`config.mk`:
```
export PLATFORM = ihp-sg13g2
export DESIGN_NAME = control_unit_m
export DESIGN_NICKNAME = d
export VERILOG_FILES = /design/src/rtl/control_unit_m.sv
export SDC_FILE = /design/constraint.sdc
export NUM_CORES = 1
export LEC_CHECK = 0
export BUFFER_PORTS_ARGS = -buffer_cell sg13g2_buf_2
export CAP_MARGIN = 10
export CORE_AREA = 30 30 93 96
export CTS_CLUSTER_DIAMETER = 40
export CTS_CLUSTER_SIZE = 6
export DETAILED_ROUTE_END_ITERATION = 7
export DIE_AREA = 0 0 123 126
export GPL_TIMING_DRIVEN = 0
export MAX_ROUTING_LAYER = Metal4
export PLACE_DENSITY = 0.72
export SLEW_MARGIN = 5
export SYNTH_ARGS = -nofsm -noshare
export SYNTH_HDL_FRONTEND = slang
export SYNTH_SLANG_ARGS = --single-unit
```
`constraint.sdc`:
```
create_clock -name clk -period 1.5 [get_ports clk]
set_input_delay 0.225 -clock clk [delete_from_list [all_inputs] [get_ports clk]]
set_output_delay 0.225 -clock clk [all_outputs]
set_load 0.02 [all_outputs]
```
`src/rtl/control_unit_m.sv`:
```
// control_unit_m
//   Decode-stage control unit for the pipelined RV32I core with RV32M
//   sequencing. The RV32I control word is decoded combinationally from the
//   instruction fields. An M-extension op (mul/div/rem) goes through a small
//   IDLE -> BUSY -> DONE sequencer. In IDLE it pulses MDUStartD. It holds
//   StallD high while the fixed-latency MDU works. In DONE it writes the MDU
//   result back through ResultSrcD = 2'b11.
//
// Ports
//   clk, rst            : clock, synchronous active-high reset
//   opcode/funct3/funct7: instruction fields [6:0], [14:12], [31:25]
//   ValidD              : Decode holds a real instruction (0 = bubble)
//   FlushD              : Decode is flushed this cycle (branch/jump resolve)
//   RegWriteD .. ALUControlD : RV32I control word
//   MDUStartD           : one-cycle start pulse to the MDU
//   MDUOpD              : MDU operation (= funct3)
//   StallD              : hold Fetch/Decode, bubble into Execute
//   IllegalInstrD       : instruction cannot be decoded
//   state_dbg           : sequencer state (0 IDLE, 1 BUSY, 2 DONE)
//
// Handshake: ValidD qualifies the instruction fields. StallD is the "not
// ready" back-pressure: while it is high, the instruction in Decode is held
// and must not change. An M instruction is consumed at the clk edge that
// ends its DONE cycle.
module control_unit_m #(
  parameter int ENABLE_M = 1,
  parameter int MUL_LAT  = 2,
  parameter int DIV_LAT  = 8,
  parameter int CNT_W    = 4
) (
  input  logic       clk,
  input  logic       rst,
  input  logic [6:0] opcode,
  input  logic [2:0] funct3,
  input  logic [6:0] funct7,
  input  logic       ValidD,
  input  logic       FlushD,
  output logic       RegWriteD,
  output logic [1:0] ResultSrcD,
  output logic       MemWriteD,
  output logic       ALUsrcD,
  output logic [2:0] ImmSrcD,
  output logic       BranchD,
  output logic       JumpD,
  output logic [2:0] R_size,
  output logic [2:0] DMem_size,
  output logic [3:0] ALUControlD,
  output logic       MDUStartD,
  output logic [2:0] MDUOpD,
  output logic       StallD,
  output logic       IllegalInstrD,
  output logic [1:0] state_dbg
);

  localparam logic [6:0] OP_R      = 7'b0110011;
  localparam logic [6:0] OP_I      = 7'b0010011;
  localparam logic [6:0] OP_LOAD   = 7'b0000011;
  localparam logic [6:0] OP_STORE  = 7'b0100011;
  localparam logic [6:0] OP_BRANCH = 7'b1100011;
  localparam logic [6:0] OP_JAL    = 7'b1101111;
  localparam logic [6:0] OP_JALR   = 7'b1100111;
  localparam logic [6:0] OP_LUI    = 7'b0110111;
  localparam logic [6:0] OP_AUIPC  = 7'b0010111;
  // All-zero word is the pipeline's canonical bubble/NOP: no effects.
  localparam logic [6:0] OP_NOP    = 7'b0000000;

  localparam logic [6:0] F7_BASE = 7'b0000000;
  localparam logic [6:0] F7_ALT  = 7'b0100000;
  localparam logic [6:0] F7_M    = 7'b0000001;

  localparam logic [3:0] ALU_ADD  = 4'd0;
  localparam logic [3:0] ALU_SUB  = 4'd1;
  localparam logic [3:0] ALU_AND  = 4'd2;
  localparam logic [3:0] ALU_OR   = 4'd3;
  localparam logic [3:0] ALU_XOR  = 4'd4;
  localparam logic [3:0] ALU_SLT  = 4'd5;
  localparam logic [3:0] ALU_SLTU = 4'd6;
  localparam logic [3:0] ALU_SLL  = 4'd7;
  localparam logic [3:0] ALU_SRL  = 4'd8;
  localparam logic [3:0] ALU_SRA  = 4'd9;
  localparam logic [3:0] ALU_PASSB = 4'd10;

  // BUSY runs while cnt counts LAT-1 down to 0, i.e. exactly LAT cycles.
  localparam logic [CNT_W-1:0] MUL_CNT = CNT_W'(MUL_LAT - 1);
  localparam logic [CNT_W-1:0] DIV_CNT = CNT_W'(DIV_LAT - 1);
  localparam logic [CNT_W-1:0] CNT_ONE = CNT_W'(1);

  typedef enum logic [1:0] {
    S_IDLE = 2'd0,
    S_BUSY = 2'd1,
    S_DONE = 2'd2
  } state_t;

  state_t           state, state_n;
  logic [CNT_W-1:0] cnt, cnt_n;

  logic       is_m, m_ok;
  logic       d_regw, d_memw, d_alusrc, d_branch, d_jump, d_illegal;
  logic [1:0] d_rsrc;
  logic [2:0] d_imm, d_rsize, d_dsize;
  logic [3:0] d_alu;
  logic       done_wr;

  // funct7[5] selects sub (register form only) and sra.
  function automatic logic [3:0] alu_dec(input logic [2:0] f3, input logic alt,
                                         input logic is_reg);
    case (f3)
      3'b000:  alu_dec = (is_reg && alt) ? ALU_SUB : ALU_ADD;
      3'b001:  alu_dec = ALU_SLL;
      3'b010:  alu_dec = ALU_SLT;
      3'b011:  alu_dec = ALU_SLTU;
      3'b100:  alu_dec = ALU_XOR;
      3'b101:  alu_dec = alt ? ALU_SRA : ALU_SRL;
      3'b110:  alu_dec = ALU_OR;
      default: alu_dec = ALU_AND;
    endcase
  endfunction

  assign is_m = (opcode == OP_R) && (funct7 == F7_M);
  assign m_ok = is_m && (ENABLE_M != 0);

  // RV32I decode. Illegal encodings leave every enable at its default 0.
  // An M op decodes with RegWrite 0; its write-back is issued from DONE.
  always_comb begin
    d_regw    = 1'b0;
    d_rsrc    = 2'b00;
    d_memw    = 1'b0;
    d_alusrc  = 1'b0;
    d_imm     = 3'b000;
    d_branch  = 1'b0;
    d_jump    = 1'b0;
    d_rsize   = 3'b000;
    d_dsize   = 3'b000;
    d_alu     = ALU_ADD;
    d_illegal = 1'b0;
    if (ValidD) begin
      case (opcode)
        OP_R: begin
          if (funct7 == F7_BASE || funct7 == F7_ALT) begin
            d_regw = 1'b1;
            d_alu  = alu_dec(funct3, funct7[5], 1'b1);
          end else if (!m_ok) begin
            d_illegal = 1'b1;
          end
        end
        OP_I: begin
          d_regw   = 1'b1;
          d_alusrc = 1'b1;
          d_alu    = alu_dec(funct3, funct7[5], 1'b0);
        end
        OP_LOAD: begin
          d_regw   = 1'b1;
          d_rsrc   = 2'b01;
          d_alusrc = 1'b1;
          d_rsize  = funct3;
        end
        OP_STORE: begin
          d_memw   = 1'b1;
          d_alusrc = 1'b1;
          d_imm    = 3'b001;
          d_dsize  = funct3;
        end
        OP_BRANCH: begin
          d_branch = 1'b1;
          d_imm    = 3'b010;
          d_alu    = ALU_SUB;
        end
        OP_JAL: begin
          d_regw = 1'b1;
          d_rsrc = 2'b10;
          d_jump = 1'b1;
          d_imm  = 3'b011;
        end
        OP_JALR: begin
          d_regw   = 1'b1;
          d_rsrc   = 2'b10;
          d_jump   = 1'b1;
          d_alusrc = 1'b1;
        end
        OP_LUI: begin
          d_regw   = 1'b1;
          d_alusrc = 1'b1;
          d_imm    = 3'b100;
          d_alu    = ALU_PASSB;
        end
        OP_AUIPC: begin
          d_regw   = 1'b1;
          d_alusrc = 1'b1;
          d_imm    = 3'b100;
        end
        OP_NOP: begin
        end
        default: d_illegal = 1'b1;
      endcase
    end
  end

  always_ff @(posedge clk) begin
    if (rst) begin
      state <= S_IDLE;
      cnt   <= '0;
    end else begin
      state <= state_n;
      cnt   <= cnt_n;
    end
  end

  always_comb begin
    state_n   = state;
    cnt_n     = cnt;
    MDUStartD = 1'b0;
    StallD    = 1'b0;
    done_wr   = 1'b0;
    case (state)
      S_IDLE: begin
        if (ValidD && m_ok && !FlushD) begin
          MDUStartD = 1'b1;
          StallD    = 1'b1;
          cnt_n     = funct3[2] ? DIV_CNT : MUL_CNT;
          state_n   = S_BUSY;
        end
      end
      S_BUSY: begin
        StallD = 1'b1;
        if (cnt != '0) cnt_n = cnt - CNT_ONE;
        else           state_n = S_DONE;
      end
      S_DONE: begin
        // A flushed instruction must not write back its MDU result.
        done_wr = !FlushD;
        state_n = S_IDLE;
      end
      default: state_n = S_IDLE;
    endcase
    if (FlushD) begin
      state_n   = S_IDLE;
      cnt_n     = '0;
      MDUStartD = 1'b0;
      StallD    = 1'b0;
    end
  end

  assign RegWriteD     = done_wr ? 1'b1 : d_regw;
  assign ResultSrcD    = done_wr ? 2'b11 : d_rsrc;
  assign MemWriteD     = d_memw;
  assign ALUsrcD       = d_alusrc;
  assign ImmSrcD       = d_imm;
  assign BranchD       = d_branch;
  assign JumpD         = d_jump;
  assign R_size        = d_rsize;
  assign DMem_size     = d_dsize;
  assign ALUControlD   = d_alu;
  assign IllegalInstrD = d_illegal;
  assign MDUOpD        = funct3;
  assign state_dbg     = state;

endmodule

```
### Word level (Yosys, flattened, before mapping)

Index checks and enable logic that the tools add are counted.

| word-level totals | value |
|---|---|
| bits of input ports | 21 |
| logic and storage cells | 89 |
| output and inout bits | 28 |
| register bits after elaboration | 6 |

| operators by class | value |
|---|---|
| reductions and logical operators | 19 |
| equal/unequal tests | 22 |
| multiplexer cells | 45 |
| add/sub/neg operators | 1 |

Operator list:

| operator | count |
|---|---|
| one-hot mux 4 bit (7 select lines) | 2 |
| equality test 7 x 6 -> 1 bit, second input constant | 4 |
| equality test 7 bit, second input constant | 3 |
| two-way mux 1 bit | 21 |
| two-way mux 3 bit | 6 |
| two-way mux 4 bit | 4 |
| one-hot mux 4 bit (4 select lines) | 1 |
| equality test 7 x 5 -> 1 bit, second input constant | 2 |
| logical NOT 7 bit | 2 |
| one-hot mux 3 bit (4 select lines) | 1 |
| OR reduction 6 bit | 2 |
| equality test 3 bit, second input constant | 3 |
| OR reduction 9 bit | 1 |
| two-way mux 2 bit | 4 |
| one-hot mux 2 bit (2 select lines) | 2 |
| one-hot mux 4 bit (2 select lines) | 1 |
| equality test 7 x 1 -> 1 bit, second input constant | 1 |
| equality test 7 x 2 -> 1 bit, second input constant | 1 |
| equality test 3 x 2 -> 1 bit, second input constant | 2 |
| != test 2 bit, second input constant | 3 |
| one-hot mux 1 bit (2 select lines) | 3 |
| OR reduction 2 bit | 3 |
| nonzero test 4 bit | 1 |
| subtractor 4 x 1 -> 4 bit, second input constant | 1 |
| 11 further kinds | 13 |

### Logic depth before layout (Yosys ltp)

Gate-level depths: netlist of run 1.

| depth | value |
|---|---|
| depth in word-level cells | 7 |
| depth in mapped cells | 5 |
| gate-level depth less buffers | 5 |

### Worst setup path before layout of run 1

No wires, ideal clock.

| timing path | value |
|---|---|
| path kind | input to output |
| start point | input opcode[3] |
| end point | output DMem_size[0] |
| stages on the path | 4 |
| arrival | 1.151 ns |
| required time | 1.275 ns |
| path buffers | 0 |
| setup slack | 0.124 ns |
| cell sequence | nand3b_1 -> nand3b_1 -> nor4_2 -> and2_1 |

| on the way | value |
|---|---|
| word-level cells in the longest chain between the ends | 3 |

RTL lines:

| item | line | RTL |
|---|---|---|
| start, declared | 33 | `input logic [6:0] opcode,` |
| equality test 7 x 6 -> 1 bit | 137 | `case (opcode)` |
| two-way mux 3 bit | 137 |  |
| two-way mux 3 bit | 136 | `if (ValidD) begin` |
| end, declared | 46 | `output logic [2:0] DMem_size,` |

No other way between the ends.

### Worst setup path after layout of run 1

| timing path | value |
|---|---|
| start point | input opcode[3] |
| end point | output StallD |

| on the way | value |
|---|---|
| word-level cells in the longest chain between the ends | 7 |

RTL lines:

| item | line | RTL |
|---|---|---|
| equality test 7 x 6 -> 1 bit | 119 | `assign is_m = (opcode == OP_R) && (funct7 == F7_M);` |
| logical AND 1 bit | 119 |  |
| logical AND 1 bit (2 in a row) | 216 | `if (ValidD && m_ok && !FlushD) begin` |
| two-way mux 1 bit | 216 |  |
| one-hot mux 1 bit (2 select lines) | 214 | `case (state)` |
| two-way mux 1 bit | 235 | `if (FlushD) begin` |
| end, declared | 50 | `output logic StallD,` |

No other way between the ends.

==> out/metrics.cfg, run 1 <==
[run_status]
status=complete, no violations

[placement]
place_ws_ns=-0.140
dpl_cell_area_um2=1860
place_inst=175
place_hpwl_mm=4.04
io_buffers=48
gp_congestion=0.734

[finish]
syn_to_final_growth_pct=42.4
diodes=0
design_area_um2=1980
fillers=258
multi_input_area_um2=1040
layout-drive-gt1-share=0.305
ff_latch_area_um2=294
fin_nets=210
final_cells=187

[logic_synthesis]
synth_compound_area_frac=0.189
synthFlopType=dfrbpq_1
yosys-top-cells-count=nor2_1, nand2_1, and2_1
synth_area_leaders=dfrbpq_1, and2_1, nor2_1
synth.largest_area_cell=dfrbpq_1
synth_seq_area_share=0.211
synthMuxAreaShare=0.0261
synth.avg_cell_area_um2=11.4
ys_ff_latch=6
yosysWarnings=1
yosysMostFrequentCell=nor2_1
netlist_area_um2=1390
synth-xor-area-share=0.0104
synthSimpleGateAreaFrac=0.511
synth_top_area_share=0.211
yosysUniqueCellTypes=28
synth_cells=122
synth_comb_area_leader=simple AND/OR/NAND/NOR gates

[detailed_routing]
routed_via_density=6.00
wirelength_mm=4.96
dr.first_iter.drc_count=64
route.detailed.drc=0
wl_per_cell_um=26.5
antenna_left=0
top_layer=Metal4
num_vias=1122
drtPass1Iterations=4
wl_metal4_um=174
wirelength_metal2_mm=2.48
wl_metal3_mm=2.31

[timing]
setup_ws_ns=0.0808
setup_violations=0
slew-limit-headroom=0.863
skew_ns=0.00223
fin_crit_ns=1.42
drv_slew=0
period_share=0.946
worst_pin_slew_ns=0.345
drv_fanout=0
hold_viol=0
hold_slack_ns=0.278
fmax_mhz=705

[clock_network]
cts.reportedPaths.clkPinSlew_ns=0.04
clk_path_buf_depth=2
htree_levels=1
clk_latency_ns=0.14
cts_made_buffers=3
root_buffer=buf_2
cts_tree=done
cts_sinks=6

[global_route]
grt_overflow_total=0
grt_antenna_before_repair=0
gr-usage-all-layers=0.0552
grt_pass1_wl_mm=6.74
first_global_vias=1037
grt_max_degree=9

[power]
power_density_nw_per_um2=189
p_leak_nw=134
ir_drop_uv=2130
p_total_mw=0.375

[floorplan]
die_w_um=123
ios=49
start_util=0.347
die_area_um2=15500
die_h_um=126
rows=17
core_region_area_um2=4010
tap_cells=0

[hold_path]
min_path_type=register to register
hold_start=cnt[3]$_SDFFE_PP0P_
whs_endpoint=state_dbg[1]$_SDFFE_PP0P_
hold_depth=1

[critical_path]
cp-end-kind=output pin
critical_path_class=input port to output pin
crit_path_top_delay_cell=nand3b_1
worstPathRequired_ns=1.27
crit_family=simple AND/OR/NAND/NOR gates
critPathBufInv=4
crit_path_cell_trace=buf_2 > nand3b_1 > nand3b_1 > buf_4 > nor3_2 > inv_1 > o21ai_1 > buf_2
cpPeakStageDelay_ns=0.16
r2r_setup_slack_ns=0.38
rr_worst_depth=5
reg2reg_to=cnt[2]$_SDFFE_PP0P_
cp_max_fo=5
r2r-start=state_dbg[1]$_SDFFE_PP0P_
arrival_ns=1.19
startpoint_type=input port

[job]
maxCapViolCount=0

-- logic make-up after synthesis --
kind of cell,Yosys count
other,1
multiplexers,2
AND/OR/NAND/NOR,75
XOR/XNOR,1
buffers and inverters,11
AO/OA/AOI/OAI,26
flip-flops,6
-- worst register-to-register path: stages (launching register included) --
cell	delay, ns
dfrbpq_1	0.21
nand2b_1	0.19
a21oi_1	0.23
inv_1	0.10
a221oi_1	0.17
o21ai_1	0.10
-- area by class of cell --
type,instances,area share
flip-flops and latches,6,0.148
inverters,8,0.0220
plain buffers,3,0.0110
clock buffers,3,0.0137
multi-input cells,104,0.527
tie cells,6,0.0220
repair buffers,57,0.256
-- cell usage in the layout (no fill, tap or decap), drive strengths merged, types with 2 or more instances in the layout --
cell    Yosys  final
buf         3     63
nor3        6      6
a21o        5      5
nor4        8      8
nand2b      4      4
dfrbpq      6      6
and2       10     10
a22oi       2      2
nand3       2      2
mux2        2      2
inv         8      8
nor2       12     12
or2         4      4
a21oi       9      9
tiehi       1      6
nor2b       8      8
nand3b      5      5
nand2      11     11
o21ai       9      9
-- worst max-delay path by stage --
stage | start | to | slack, ns | cells after the start
after floorplan | opcode[3] | DMem_size[0] | 0.12 | 4
after global placement | opcode[3] | R_size[2] | -0.11 | 6
after detailed placement | opcode[3] | R_size[2] | -0.14 | 6
after CTS | opcode[3] | StallD | 0.03 | 8
after global routing | funct7[6] | StallD | -0.01 | 7
final | opcode[3] | StallD | 0.08 | 8
-- report_power, final --
| part | switching [mW] | internal [mW] |
|---|---|---|
| clock network | 0.0348 | 0.0392 |
| logic | 0.0485 | 0.0365 |
| registers | 0.000000503 | 0.216 |
| total | 0.0832 | 0.292 |
-- timing repair --
action / CTS / global route
gates resized for setup: 1 / 1
setup buffers: 2 / 7
cloned: 0 / 0
setup endpoints to repair: 10 / 7
endpoints found under the hold margin: 0 / 0
hold buffers: 0 / 0
pin swaps: 0 / 3
-- layer usage --
metal,track usage,vias up
Metal2,0.0914,520
Metal5,-,-
Metal4,0.00299,0
Metal1,-,556
Metal3,0.0673,46
-- registers in the layout, summed over array words and instances (netlist names) --
register,count
cnt,4
state_dbg,2
-- per-stage QoR --
stage / setup TNS (ns) / util
2_1_floorplan: 0 / -
3_3_place_gp: -0.621 / 0.465
5_1_grt: -0.0132 / 0.494
4_1_cts: 0 / 0.480
6_report: 0 / 0.494
3_5_place_dp: -0.878 / 0.465
Note: power is estimated with default switching activity, not from simulation.
==> inputs of run 2 (changes only) <==
- ABC_AREA: unset -> 1
- PLACE_DENSITY: 0.72 -> 0.71
==> out/metrics.cfg, run 2 <==
[run_status]
status=complete, no violations

[logic_synthesis]
synth_cells=133
yosysWarnings=1
synth_top_area_share=0.216
synth.largest_area_cell=dfrbpq_1
synthFlopType=dfrbpq_1
synth.avg_cell_area_um2=10.2
synth_seq_area_share=0.216
netlist_area_um2=1360
synth_area_leaders=dfrbpq_1, nand2_1, nor2_1
ys_ff_latch=6
yosysUniqueCellTypes=25
yosys-top-cells-count=nand2_1, nor2_1, inv_1

[finish]
diodes=0
syn_to_final_growth_pct=37.2
fin_nets=213
layout_commonest_cell=buf_2
layout-drive-gt1-share=0.326
top_register=cnt
largest_register_ffs=4
fillers=270
layout_common_cells=buf_2, nor2_1, nand2_1

[clock_network]
cts_hold_buf=0
ctsResizeCount=0
htree_levels=1
clk_latency_ns=0.14
clk_path_buf_depth=2
cts_tree=done
cts.reportedPaths.clkPinSlew_ns=0.04
root_buffer=buf_2
cts_sinks=6
cts_made_buffers=3
cts_setup_buffers=0

[global_route]
grt_antenna_before_repair=0
grt_util_metal2=0.0947
gr-usage-metal4=0.00269
grt.busiest_layer=Metal2
grt_pass1_wl_mm=6.47
gr-usage-metal3=0.0588
grt_overflow_total=0
first_global_vias=985
gr-usage-all-layers=0.0527
grt_max_degree=9

[detailed_routing]
wl_per_cell_um=23.3
route.detailed.drc=0
antenna_left=0
routed_via_density=5.30
wirelength_mm=4.42
num_vias=1007
drtPass1Iterations=4
dr.first_iter.drc_count=47

[placement]
io_buffers=48
gp_congestion=0.705
place_hpwl_mm=3.96

[critical_path]
startpoint_type=input port
worstPathRequired_ns=1.27
r2r_setup_slack_ns=0.54
cp_max_fo=5
cp-end-kind=output pin
critical_path_class=input port to output pin
arrival_ns=1.18

[power]
p_leak_nw=140
ir_drop_uv=3010
power_density_nw_per_um2=195
p_total_mw=0.364

[timing]
slew-limit-headroom=0.894
hold_viol=0
fin_setup_tns_ns=0
period_share=0.936
drv_fanout=0
rsz0062_at_grt=false
drv_slew=0
setup_violations=0
fin_crit_ns=1.40
hold_slack_ns=0.278
fmax_mhz=712
worst_pin_slew_ns=0.266
skew_ns=0.000718

[floorplan]
ios=49
core_region_area_um2=4010
tap_cells=0
start_util=0.339
die_w_um=123
die_h_um=126
rows=17
die_area_um2=15500

[hold_path]
min_path_type=input port to register

[job]
maxCapViolCount=0

[run 2: cell types whose count changed in the layout (fill, tap and decap cells not counted), sizes merged, moves of 8 or more]
| cell | before | now |
|---|---|---|
| nor2 | 12 | 23 |
| nand3 | 2 | 12 |
| buf | 63 | 55 |
| nand2 | 11 | 24 |
| and2 | 10 | 0 |
| inv | 8 | 20 |
[run 2: worst paths after layout]
| path | cells past startpoint | to | from |
|---|---|---|---|
| max | 11 | ALUControlD[0] | opcode[6] |
| min | 4 | cnt[3]$_SDFFE_PP0P_ | rst |
| max reg2reg | 6 | cnt[2]$_SDFFE_PP0P_ | state_dbg[0]$_SDFFE_PP0P_ |
| min reg2reg | 2 | cnt[3]$_SDFFE_PP0P_ | cnt[3]$_SDFFE_PP0P_ |
[run 2: routing by layer]
metal / up-vias / wire [um]
Metal1: 537 / -
Metal2: 442 / 2350
Metal3: 28 / 1960
Metal4: 0 / 110
Metal5: - / 0
[run 2: cells by family (layout without fill, tap and decap cells)]
kind of cell              count (synthesis)  after routing  synth area share
DFF                                       6              6             0.216
xor gates and xnor gates                  3              3            0.0320
other                                     1              6           0.00533
and+or+nand+nor                          87             87             0.555
buffers and inverters                    23             75             0.103
AOI/OAI and AO/OA                        13             13            0.0893
[run 2: layout make-up]
| cell class | count | area, um^2 | share of cell area |
|---|---|---|---|
| buffer | 3 | 21.8 | 0.0117 |
| clock buffer | 3 | 27.2 | 0.0146 |
| inverter | 20 | 118 | 0.0632 |
| multi-input combinational | 103 | 920 | 0.493 |
| sequential | 6 | 294 | 0.157 |
| tie | 6 | 43.5 | 0.0233 |
| timing repair buffer | 49 | 443 | 0.237 |
[run 2: where the power goes]
group / switching [mW] / internal [mW] / total, mW
Clock: 0.0337 / 0.0392 / 0.0730
Sequential: 0.000000378 / 0.216 / 0.216
Combinational: 0.0430 / 0.0321 / 0.0751
[run 2: worst max-delay path: stages]
cell,delay [ns]
buf_2,0.09
inv_4,0.03
nand3_1,0.10
nor2_2,0.13
nand2_1,0.11
nand2_1,0.10
nand2_1,0.09
a21oi_1,0.08
nor2_1,0.04
nor2b_1,0.07
buf_2,0.12
[run 2: stage by stage]
stage | setup slack, ns | cell area [um^2] | std cells | utilization
floorplan | 0.338 | 1400 | 138 | -
global placement | 0.122 | 1830 | 186 | 0.457
detailed placement | 0.119 | 1840 | 187 | 0.459
CTS | 0.114 | 1870 | 190 | 0.466
global route | 0.00300 | 1870 | 190 | 0.466
finish | 0.0956 | 1870 | 190 | 0.466
==> inputs of run 3 (changes only) <==
- PLACE_DENSITY: 0.71 -> 0.74
- clock period: 1.5 -> 1.15 ns (I/O delays scaled with it)
==> out/metrics.cfg, run 3 (synthesized netlist as in run 2, its figures left out) <==
[timing]
fin_setup_tns_ns=-0.538
slew-limit-headroom=0.925
fin_crit_ns=1.25
period_share=1.09
rsz0062_at_grt=true
skew_ns=0.00468
worst_pin_slew_ns=0.187
fmax_mhz=798
setup_violations=12
hold_viol=0
setup_ws_ns=-0.103
drv_fanout=0
hold_slack_ns=0.217
drv_slew=0

[critical_path]
startpoint_type=input port
cpPeakStageDelay_ns=0.13
crit_family=simple AND/OR/NAND/NOR gates
cp_max_fo=5
critical_path_class=input port to output pin
cpMostUsedCell=nand2_2
worstPathRequired_ns=0.98
critPathBufInv=4
arrival_ns=1.08
cp-end-kind=output pin
crit_path_cell_trace=buf_16 > inv_8 > nand3_1 > nor2_2 > buf_1 > nand2_2 > nand2_2 > nand2_2 > a21oi_2 > nor2_1 > nor2b_1 > buf_2
crit_path_top_delay_cell=nand3_1

[floorplan]
tap_cells=0
rows=17
die_area_um2=15500
die_h_um=126
ios=49
start_util=0.339
core_region_area_um2=4010
die_w_um=123

[placement]
place_ws_ns=-0.110
place_inst=187
place_hpwl_mm=3.78
io_buffers=48
dpl_cell_area_um2=1840
gp_congestion=0.708

[detailed_routing]
wl_per_cell_um=23.7
num_vias=1170
wl_metal4_um=236
wirelength_metal2_mm=2.81
drtPass1Iterations=4
route.detailed.drc=0
wirelength_mm=5.17
routed_via_density=5.37
dr.first_iter.drc_count=56
wl_metal3_mm=2.13
antenna_left=0

[finish]
syn_to_final_growth_pct=76.5
final_util=0.599
largest_register_ffs=4
layout_commonest_cell=buf_2
ff_latch_area_um2=294
layout-drive-gt1-share=0.404
fillers=246
multi_input_area_um2=989
diodes=0
fin_nets=241
top_register=cnt
layout_common_cells=buf_2, buf_1, nor2_1
final_cells=218
design_area_um2=2400

[job]
maxCapViolCount=0

[power]
p_clk_frac=0.186
seq_power_share=0.540
combPwrFrac=0.274
power_density_nw_per_um2=217
ir_drop_uv=3380
p_switching_mw=0.113
p_total_mw=0.522
p_leak_nw=116
p_int_mw=0.409
swShare=0.216

[clock_network]
cts_sinks=6
cts_tree=done
clk_path_buf_depth=2
cts_made_buffers=3
root_buffer=buf_2
cts.reportedPaths.clkPinSlew_ns=0.04
clk_latency_ns=0.15
htree_levels=1

[hold_path]
min_path_type=input port to register

[run_status]
violations=negative setup slack
status=finished with violations

[global_route]
first_global_vias=1013
grt_overflow_total=0
gr-usage-all-layers=0.0564
grt_max_degree=9
grt_pass1_wl_mm=6.91
grt_antenna_before_repair=0

run 3: power by group through the flow:
stage | combinational (mW) | sequential [mW] | clock [mW]
floorplan | 0.0480 | 0.285 | 0
global placement | 0.0959 | 0.285 | 0
detailed placement | 0.0972 | 0.285 | 0
CTS | 0.122 | 0.282 | 0.101
global route | 0.153 | 0.281 | 0.111
finish | 0.143 | 0.282 | 0.0970
run 3: path summary, 6_finish.rpt:
kind | from | end | slack (ns) | cells past startpoint
worst min register to register | cnt[3]$_SDFFE_PP0P_ | cnt[3]$_SDFFE_PP0P_ | 0.28 | 2
worst max register to register | state_dbg[1]$_SDFFE_PP0P_ | cnt[1]$_SDFFE_PP0P_ | 0.14 | 7
worst min-delay path | rst | cnt[3]$_SDFFE_PP0P_ | 0.22 | 4
worst max-delay path | opcode[6] | ALUControlD[0] | -0.10 | 12
run 3: final cells by class:
class / count / share of cell area
inverter: 20 / 0.0551
buffer: 3 / 0.00906
timing repair buffer: 77 / 0.372
multi-input combinational: 103 / 0.412
sequential: 6 / 0.122
clock buffer: 3 / 0.0113
tie: 6 / 0.0181
run 3: timing repair:
| item | 4_1_cts | 5_1_grt |
|---|---|---|
| pin swaps | 11 | 13 |
| setup endpoints to repair | 14 | 18 |
| hold buffers | 0 | 0 |
| gates resized for setup | 18 | 22 |
| setup buffers | 13 | 17 |
run 3: worst reg2reg max path: stages (launching register included):
cell      delay, ns
dfrbpq_1       0.20
nor4_1         0.20
nand2b_2       0.13
buf_4          0.11
buf_8          0.07
nand2_2        0.04
nand2b_1       0.06
a21oi_1        0.08
run 3: layer usage:
metal   global-route usage  share of wire
Metal2               0.106           0.54
Metal3              0.0612           0.41
Metal4                   0          0.046
Metal5                   -              0
